### config.mk
export PLATFORM = ihp-sg13g2
export DESIGN_NAME = sifive_scope_dcache_resp_tracker
export DESIGN_NICKNAME = d
export VERILOG_FILES = /design/src/rtl/sifive_scope_dcache_pkg.sv /design/src/rtl/sifive_scope_load_align.sv /design/src/rtl/sifive_scope_dcache_resp_tracker.sv
export SDC_FILE = /design/constraint.sdc
export NUM_CORES = 1
export LEC_CHECK = 0
export BUFFER_PORTS_ARGS = -buffer_cell sg13g2_buf_2
export CORE_ASPECT_RATIO = 1.5
export CORE_MARGIN = 25
export CORE_UTILIZATION = 45
export DETAILED_ROUTE_END_ITERATION = 8
export PLACE_DENSITY = 0.68
export SYNTH_ARGS = -nofsm -noshare
export SYNTH_HDL_FRONTEND = slang
export SYNTH_SLANG_ARGS = --single-unit
export TNS_END_PERCENT = 5
### constraint.sdc
create_clock -name clock -period 2 [get_ports clock]
set_input_delay 0.3 -clock clock [delete_from_list [all_inputs] [get_ports clock]]
set_output_delay 0.3 -clock clock [all_outputs]
set_load 0.02 [all_outputs]
### src/rtl/sifive_scope_dcache_pkg.sv
// ============================================================================
// sifive_scope_dcache_pkg : command encodings, tracked-command test, entry record
// Rev 1.0
// ============================================================================
`default_nettype none

package sifive_scope_dcache_pkg;

  localparam logic [4:0] CMD_XRD     = 5'b00000;
  localparam logic [4:0] CMD_XA_SWAP = 5'b00100;
  localparam logic [4:0] CMD_XLR     = 5'b00110;
  localparam logic [4:0] CMD_XSC     = 5'b00111;
  // All AMOs share the 01xxx prefix.
  localparam logic [1:0] CMD_AMO_HI  = 2'b01;

  // Latency is kept at full word width; only the low LAT_W bits are reported.
  typedef struct packed {
    logic [31:0] addr;
    logic [6:0]  id;
    logic [4:0]  cmd;
    logic        is_signed;
    logic [1:0]  size;
    logic [31:0] latency;
  } entry_t;

  function automatic logic is_tracked(input logic [4:0] cmd);
    return (cmd == CMD_XRD) || (cmd == CMD_XA_SWAP) || (cmd == CMD_XLR) ||
           (cmd == CMD_XSC) || (cmd[4:3] == CMD_AMO_HI);
  endfunction

endpackage

`default_nettype wire

### src/rtl/sifive_scope_load_align.sv
// ============================================================================
// sifive_scope_load_align : lane-aligns a response word and sign/zero-extends it
// Rev 1.0
// ============================================================================
`default_nettype none

module sifive_scope_load_align (
  input  logic [1:0]  addr_lo,
  input  logic [1:0]  size,
  input  logic        is_signed,
  input  logic [31:0] data,
  output logic [31:0] result
);

  logic [31:0] shifted;

  always_comb begin
    shifted = data >> {addr_lo, 3'b000};
    case (size)
      2'd0:    result = {{24{is_signed & shifted[7]}}, shifted[7:0]};
      2'd1:    result = {{16{is_signed & shifted[15]}}, shifted[15:0]};
      default: result = shifted;
    endcase
  end

endmodule

`default_nettype wire

### src/rtl/sifive_scope_dcache_resp_tracker.sv
// ============================================================================
// sifive_scope_dcache_resp_tracker : matches dcache responses to tracked requests
// Optional per-entry latency counters: SIFIVE_SCOPE_DCACHE_LATENCY_EN.  Rev 1.0
// ============================================================================
`default_nettype none

module sifive_scope_dcache_resp_tracker
  import sifive_scope_dcache_pkg::*;
#(
  parameter int ENTRIES = 4,
  parameter int LAT_W   = 8
) (
  input  logic                         clock,
  input  logic                         reset,
  input  logic                         req_valid,
  input  logic [31:0]                  req_addr,
  input  logic [6:0]                   req_id,
  input  logic [4:0]                   req_cmd,
  input  logic                         req_signed,
  input  logic [1:0]                   req_size,
  input  logic                         resp_valid,
  input  logic [6:0]                   resp_id,
  input  logic [31:0]                  resp_data,
  output logic                         out_valid,
  output logic [31:0]                  out_addr,
  output logic [4:0]                   out_cmd,
  output logic [31:0]                  out_data,
  output logic [LAT_W-1:0]             out_latency,
  output logic [$clog2(ENTRIES+1)-1:0] outstanding,
  output logic                         err_overflow,
  output logic                         err_orphan,
  output logic                         err_dup
);

  localparam int IDX_W = $clog2(ENTRIES);
  localparam int CNT_W = $clog2(ENTRIES+1);

  entry_t             ents [ENTRIES];
  logic [ENTRIES-1:0] pend;

  logic               tracked, hit, dup, has_free, wr;
  logic [IDX_W-1:0]   hit_idx, dup_idx, free_idx, wr_idx;
  logic [ENTRIES-1:0] pend_next;
  logic [CNT_W-1:0]   cnt_next;
  entry_t             sel;
  logic [31:0]        aligned;
  logic               lat_unused;

  // Searches only look at the pre-cycle table, so nothing freed this cycle is reused.
  always_comb begin
    tracked  = req_valid && is_tracked(req_cmd);
    hit      = 1'b0;
    dup      = 1'b0;
    has_free = 1'b0;
    hit_idx  = '0;
    dup_idx  = '0;
    free_idx = '0;
    for (int i = ENTRIES-1; i >= 0; i--) begin
      if (resp_valid && pend[i] && ents[i].id == resp_id) begin
        hit     = 1'b1;
        hit_idx = IDX_W'(i);
      end
      if (tracked && pend[i] && ents[i].id == req_id) begin
        dup     = 1'b1;
        dup_idx = IDX_W'(i);
      end
      if (!pend[i]) begin
        has_free = 1'b1;
        free_idx = IDX_W'(i);
      end
    end
    wr     = tracked && (dup || has_free);
    wr_idx = dup ? dup_idx : free_idx;

    pend_next = pend;
    if (hit) pend_next[hit_idx] = 1'b0;
    if (wr)  pend_next[wr_idx]  = 1'b1;

    cnt_next = '0;
    for (int i = 0; i < ENTRIES; i++) cnt_next = cnt_next + CNT_W'(pend_next[i]);
  end

  assign sel        = ents[hit_idx];
  assign lat_unused = ^sel.latency;

  sifive_scope_load_align u_align (
    .addr_lo   (sel.addr[1:0]),
    .size      (sel.size),
    .is_signed (sel.is_signed),
    .data      (resp_data),
    .result    (aligned)
  );

`ifdef SIFIVE_SCOPE_DCACHE_LATENCY_EN
  localparam logic [31:0] LAT_MAX = (LAT_W >= 32) ? 32'hFFFF_FFFF : ((32'd1 << LAT_W) - 32'd1);
  // The stored count already reflects the current cycle: the allocation cycle is 0.
  localparam logic [31:0] LAT_INIT = 32'd1;
`else
  localparam logic [31:0] LAT_INIT = 32'd0;
`endif

  always_ff @(posedge clock) begin
    if (reset) begin
      pend         <= '0;
      outstanding  <= '0;
      out_valid    <= 1'b0;
      out_addr     <= '0;
      out_cmd      <= '0;
      out_data     <= '0;
      out_latency  <= '0;
      err_overflow <= 1'b0;
      err_orphan   <= 1'b0;
      err_dup      <= 1'b0;
      for (int i = 0; i < ENTRIES; i++) ents[i] <= '0;
    end else begin
      pend        <= pend_next;
      outstanding <= cnt_next;
      out_valid   <= hit;
      if (hit) begin
        out_addr <= sel.addr;
        out_cmd  <= sel.cmd;
        out_data <= aligned;
`ifdef SIFIVE_SCOPE_DCACHE_LATENCY_EN
        out_latency <= sel.latency[LAT_W-1:0];
`else
        out_latency <= '0;
`endif
      end
      if (tracked && !wr)                err_overflow <= 1'b1;
      if (resp_valid && !hit)            err_orphan   <= 1'b1;
      if (dup)                           err_dup      <= 1'b1;
      for (int i = 0; i < ENTRIES; i++) begin
        if (wr && wr_idx == IDX_W'(i)) begin
          ents[i] <= '{addr: req_addr, id: req_id, cmd: req_cmd, is_signed: req_signed,
                       size: req_size, latency: LAT_INIT};
        end
`ifdef SIFIVE_SCOPE_DCACHE_LATENCY_EN
        else if (pend[i] && ents[i].latency != LAT_MAX) begin
          ents[i].latency <= ents[i].latency + 32'd1;
        end
`endif
      end
    end
  end

endmodule

`default_nettype wire
==> results.yml, run 1 <==
run_status:
  status: "finished with violations"
  violations: "negative setup slack"
timing:
  fmax_mhz: 498
  tightest_slew_ps: 258
  hold_violations: 0
  drv_fanout: 0
  clock_skew_ps: 8.08
  worst_slack_ps: -6.18
  setup_viol: 2
  slew_headroom_pct: 89.7
  rsz0062_at_grt: "true"
  holdWs_ps: 225
  setup_tns_ps: -9.67
  fin_crit_sh_pct: 100
  final_max_slew_viol_count: 0
  period_minus_slack_ps: 2010
global_route:
  grt_pass1_vias: 12800
  grt-ovfl-total: 0
  grt_pass1_wl_mm: 91.0
  grtUsageTotal_pct: 9.38
  grt_max_degree: 9
  antenna_found_initial: 0
detailed_routing:
  drt-metal2-wl_mm: 32.9
  routed-via-count: 12800
  ant_nets: 0
  wl_metal3_mm: 24.3
  drc: 0
  via_per_inst: 5.83
  dr.pass1.iters: 5
  route.final.wire_length_mm: 60.2
  drt_iter0_drc: 759
  wl_per_cell_um: 27.4
  wl_metal4_mm: 3.07
run:
  drv_cap: 0
floorplan:
  start_util_pct: 45.8
  die_area_mm2: 0.0835
  io-pin-count: 174
  core-area_mm2: 0.0557
  rows: 76
  taps: 0
  die_x_um: 244
  die_h_um: 342
synthesis:
  ys_seq_area_share_pct: 51.5
  synthMostInstantiatedCell: "nand2_1"
  synth_seq_cells: 268
  syn_area_per_cell_um2: 16.4
  yosys.area.top_type: "dfrbpq_1"
  synth_area_leaders: "dfrbpq_1, nand2_1, a21oi_1"
  synth_area_mm2: 0.0255
  ys_warn_count: 1
  synthCells: 1551
  synth_top_area_share_pct: 51.5
  synth_common_cells: "nand2_1, dfrbpq_1, a21oi_1"
  synth.distinct_cells: 37
  ys.flop_type: "dfrbpq_1"
power:
  sw_frac_of_total_pct: 15.7
  clockPowerShare_pct: 39.8
  p_switching_mw: 2.08
  peakVddDrop_v: 0.00787
  p_int_mw: 11.1
  pwr-share-comb_pct: 4.4
  sequentialPowerShare_pct: 55.7
  p_per_area_mw_per_mm2: 402
  p_leak_nw: 1610
finish:
  antenna_cells: 0
  utilization_pct: 59.0
  area_growth_pct: 28.9
  drive_gt1_share_pct: 17.7
  fillerInstances: 3012
  nets: 2284
  design_area_mm2: 0.0329
clocking:
  clkSinkCount: 268
  cts_max_path_buffers: 3
  cts_tree: "built"
  numCtsBuffers: 43
  clk_latency_ps: 270
  cts.clk_slew.worst_paths_ps: 30
  root_buffer: "buf_16"
  h-tree-depth: 3
worst_setup_path:
  arrival_ps: 2130
  required_ps: 2120
  cp-start-kind: "flip-flop"
  critPathMaxFanout: 6
  critical_path_class: "reg -> reg"
  worstSetupEndpointType: "flip-flop"
placement:
  place_area_mm2: 0.0303
  gp_congestion: 0.524
  port-buffer-count: 165
  post-dp-hpwl_mm: 47.7
min_path:
  min_path_type: "in -> reg"
-- cells by family after synthesis --
family / Yosys count / share of synthesized area [%]
and+or+nand+nor: 609 / 19.3
AOI/OAI and AO/OA: 376 / 16.1
DFF: 268 / 51.5
buffers and inverters: 223 / 8.08
xor gates and xnor gates: 56 / 3.19
muxes: 17 / 1.84
other: 2 / 0.0569
-- repair_timing --
item,in CTS,in global routing
setup endpoints to repair,15,182
setup buffers,3,15
pin swaps,3,45
resized for setup,4,41
gates cloned,0,0
hold buffers,0,0
-- registers in the layout (all words and copies together) (netlist names) --
register      cells
out_addr         32
ents            188
outstanding       3
out_cmd           5
err_dup           1
out_data         32
out_valid         1
pend              4
err_orphan        1
err_overflow      1
-- routing by layer --
| layer | track usage (%) | part of all wire [%] |
|---|---|---|
| Metal4 | 0.395 | 5.1 |
| Metal2 | 24.9 | 55 |
| Metal3 | 13.4 | 40 |
| Metal5 | 0 | 0.0066 |
-- worst paths after layout --
path	from	end	slack [ps]	cells after the start
worst max-delay path	ents[1][11]$_SDFFCE_PN0P_	out_data[21]$_SDFFE_PP0P_	-6	13
worst min-delay path	req_addr[11]	ents[3][26]$_SDFFCE_PN0P_	220	3
worst min register to register	ents[1][7]$_SDFFCE_PN0P_	ents[1][7]$_SDFFCE_PN0P_	270	2
worst max register to register	ents[1][11]$_SDFFCE_PN0P_	out_data[21]$_SDFFE_PP0P_	-6	13
-- cell type report --
class                           count  area [µm²]  area share [%]
Sequential cell                   268       13100            40.0
Multi-Input combinational cell   1058       10400            31.6
Timing Repair Buffer              479        4750            14.4
Clock buffer                       49        2220            6.76
Tie cell                          276        2000            6.09
Inverter                           68         370            1.13
Clock inverter                      1        10.9          0.0331
-- placed cells by master, fill, tap and decap left out, types with 23 or more instances in the layout --
cell,synthesis,final
a21oi_1,219,214
a221oi_1,116,116
and2_1,28,23
buf_1,81,184
buf_16,0,49
buf_2,28,223
buf_4,26,34
buf_8,20,38
dfrbpq_1,268,261
inv_1,68,68
nand2_1,404,401
nor2_1,58,57
nor3_1,44,43
o21ai_1,24,24
tiehi,1,268
xnor2_1,28,28
xor2_1,28,28
-- worst max-delay path, stage by stage, from the launching register on --
cell      delay [ps]
dfrbpq_2         190
xor2_1           120
buf_1            100
nor4_2           230
nand2_2           90
buf_2            100
and4_1            90
o21ai_1          140
buf_1            110
nand4_1          150
a21oi_2          110
a21oi_2          140
buf_2            140
a221oi_1         150
-- stage by stage --
stage          setup WS, ps  total power, mW  instances
3_3_place_gp           -156             7.96       2131
4_1_cts                12.0             13.2       2184
2_1_floorplan         -18.6             7.75       1825
5_1_grt                -132             13.5       2199
3_5_place_dp           -230             7.97       2131
6_report              -6.18             13.2       2199
-- power groups by stage --
stage | Clock (mW) | Combinational (mW) | Sequential [mW]
final | 5.26 | 0.586 | 7.36
after global routing | 5.50 | 0.646 | 7.36
after CTS | 5.31 | 0.563 | 7.36
after detailed placement | 0 | 0.558 | 7.42
after global placement | 0 | 0.548 | 7.41
after floorplan | 0 | 0.339 | 7.41
Power figures use the tool's default switching activity.
==> inputs of run 2 (changes only) <==
--- a/config.mk
+++ b/config.mk
@@ -9,9 +9,9 @@
 export CORE_ASPECT_RATIO = 1.5
 export CORE_MARGIN = 25
 export CORE_UTILIZATION = 45
+export CTS_CLUSTER_SIZE = 7
 export DETAILED_ROUTE_END_ITERATION = 8
 export PLACE_DENSITY = 0.68
 export SYNTH_ARGS = -nofsm -noshare
 export SYNTH_HDL_FRONTEND = slang
 export SYNTH_SLANG_ARGS = --single-unit
-export TNS_END_PERCENT = 5
==> constraint.sdc (replaced) <==
create_clock -name clock -period 1.7 [get_ports clock]
set_input_delay 0.255 -clock clock [delete_from_list [all_inputs] [get_ports clock]]
set_output_delay 0.255 -clock clock [all_outputs]
set_load 0.02 [all_outputs]
==> run 2 against run 1 <==
Against the previous run: the flow still finishes with violations (negative setup slack); power is 20% higher; final area increased by 16%; fmax increased by 1.5%; die area unchanged; wire length increased by 11%; largest power group unchanged.
==> results.yml, run 2 (synthesis gave the netlist of run 1 again) <==
run_status:
  status: "finished with violations"
  violations: "negative setup slack"
clocking:
  clk_latency_ps: 270
  cts_tree: "built"
  clkSinkCount: 268
  cts_max_path_buffers: 3
  cts.clk_slew.worst_paths_ps: 20
  root_buffer: "buf_16"
  h-tree-depth: 3
  postCtsHoldBufs: 0
  numCtsBuffers: 48
timing:
  period_minus_slack_ps: 1980
  rsz0062_at_grt: "true"
  worst_slack_ps: -276
  holdWs_ps: 191
  hold_violations: 0
  clock_skew_ps: 7.86
  fmax_mhz: 506
  drv_fanout: 0
  fin_crit_sh_pct: 116
  tightest_slew_ps: 282
  slew_headroom_pct: 88.8
  setup_viol: 262
  setup_tns_ps: -41130
  final_max_slew_viol_count: 0
global_route:
  grtUsageTotal_pct: 10.2
  grt_max_degree: 9
  grt_pass1_wl_mm: 98.7
  grt-ovfl-total: 0
  grt_pass1_vias: 13400
  antenna_found_initial: 0
worst_setup_path:
  critPathMaxFanout: 5
  slowest_delay_ps: 210
  slowest_stage: "xor2_1"
  cp_common_cell: "buf_1"
  cp-start-kind: "flip-flop"
  required_ps: 1850
  path_cells: "xor2_1 -> nor4_2 -> buf_2 -> and2_2 -> buf_1 -> buf_8 -> buf_1 -> nor3_2 -> buf_1 -> and2_1 -> or4_1 -> nand4_1 -> buf_1 -> a21oi_2 -> mux2_1"
  reg2reg_depth: 15
  critical_path_class: "reg -> reg"
  worstSetupEndpointType: "flip-flop"
  arrival_ps: 2120
power:
  sw_frac_of_total_pct: 16.3
  p_leak_nw: 1430
  pwr-share-comb_pct: 5.9
  p_switching_mw: 2.59
  p_per_area_mw_per_mm2: 415
  sequentialPowerShare_pct: 54.5
  power_mw: 15.9
  peakVddDrop_v: 0.0168
  clockPowerShare_pct: 39.6
  p_int_mw: 13.3
min_path:
  min_path_type: "in -> reg"
  hold_path_depth: 3
detailed_routing:
  dr.pass1.iters: 4
  drt_iter0_drc: 910
  via_per_inst: 5.95
  ant_nets: 0
  drc: 0
  route.final.wire_length_mm: 66.6
  wl_per_cell_um: 29.0
  routed-via-count: 13700
placement:
  port-buffer-count: 165
  gp_congestion: 0.524
  post-dp-hpwl_mm: 49.1
floorplan:
  start_util_pct: 45.8
  die_h_um: 342
  die_area_mm2: 0.0835
  core-area_mm2: 0.0557
  io-pin-count: 174
  taps: 0
  die_x_um: 244
  rows: 76
run:
  drv_cap: 0
finish:
  nets: 2384
  final_common_cell: "nand2_2"
  largest_reg_flops: 188
  most-common-layout-cells: "nand2_2, tiehi, dfrbpq_1, buf_2, buf_1"
  top_register: "ents"
  reg_top3: "ents x188, out_addr x32, out_data x32"
  antenna_cells: 0
  drive_gt1_share_pct: 41.3
  area_growth_pct: 50.0
-- run 2: area by class of cell --
| cell class | instances | area (µm²) |
|---|---|---|
| multi-input cells | 1058 | 12500 |
| tie cells | 276 | 2000 |
| clock buffers | 50 | 2270 |
| flip-flops and latches | 268 | 13200 |
| inverters | 68 | 370 |
| fillers | 2502 | 17400 |
| repair buffers | 574 | 8010 |
-- run 2: power by group through the flow --
stage	Combinational [mW]	Sequential (mW)	Clock [mW]
finish	0.939	8.67	6.29
global route	1.01	8.67	6.57
CTS	0.866	8.66	6.33
detailed placement	0.687	8.73	0
global placement	0.675	8.72	0
floorplan	0.411	8.72	0
-- run 2: through the flow --
stage,utilization (%),setup slack [ps],instance area [µm²],instances
floorplan,-,-274,27900,1825
global placement,56.2,-405,31300,2175
detailed placement,56.2,-442,31300,2175
CTS,66.6,-224,37100,2271
global route,68.7,-407,38300,2294
finish,68.7,-276,38300,2294
-- run 2: repair_timing --
action | CTS | global route
setup buffers | 52 | 27
cloned | 0 | 0
gates resized for setup | 497 | 173
pin swaps | 204 | 153
endpoints found under the setup margin | 262 | 264
-- run 2: worst paths after layout --
| check | slack (ps) | startpoint | endpoint |
|---|---|---|---|
| worst min register to register | 290 | ents[0][7]$_SDFFCE_PN0P_ | ents[0][7]$_SDFFCE_PN0P_ |
| worst max-delay path | -280 | ents[2][11]$_SDFFCE_PN0P_ | outstanding[1]$_SDFF_PP0_ |
| worst max register to register | -280 | ents[2][11]$_SDFFCE_PN0P_ | outstanding[1]$_SDFF_PP0_ |
| worst min-delay path | 190 | req_addr[15] | ents[1][30]$_SDFFCE_PN0P_ |
-- run 2: worst max-delay path, delay by kind of cell (launching register included) --
kind	cells	cell delay, ps
multiplexers	1	160
flip-flops	1	190
AO/OA/AOI/OAI	1	70
AND/OR/NAND/NOR	6	670
XOR/XNOR	1	210
buffers and inverters	6	560
-- run 2: per-layer routing --
layer	up-vias	wire length (µm)	part of all wire (%)	global-route usage, %
Metal3	498	24900	37	13.4
Metal1	6788	-	-	-
Metal5	-	7	0.011	0
Metal4	7	3650	5.5	0.287
Metal2	6362	38000	57	28.4
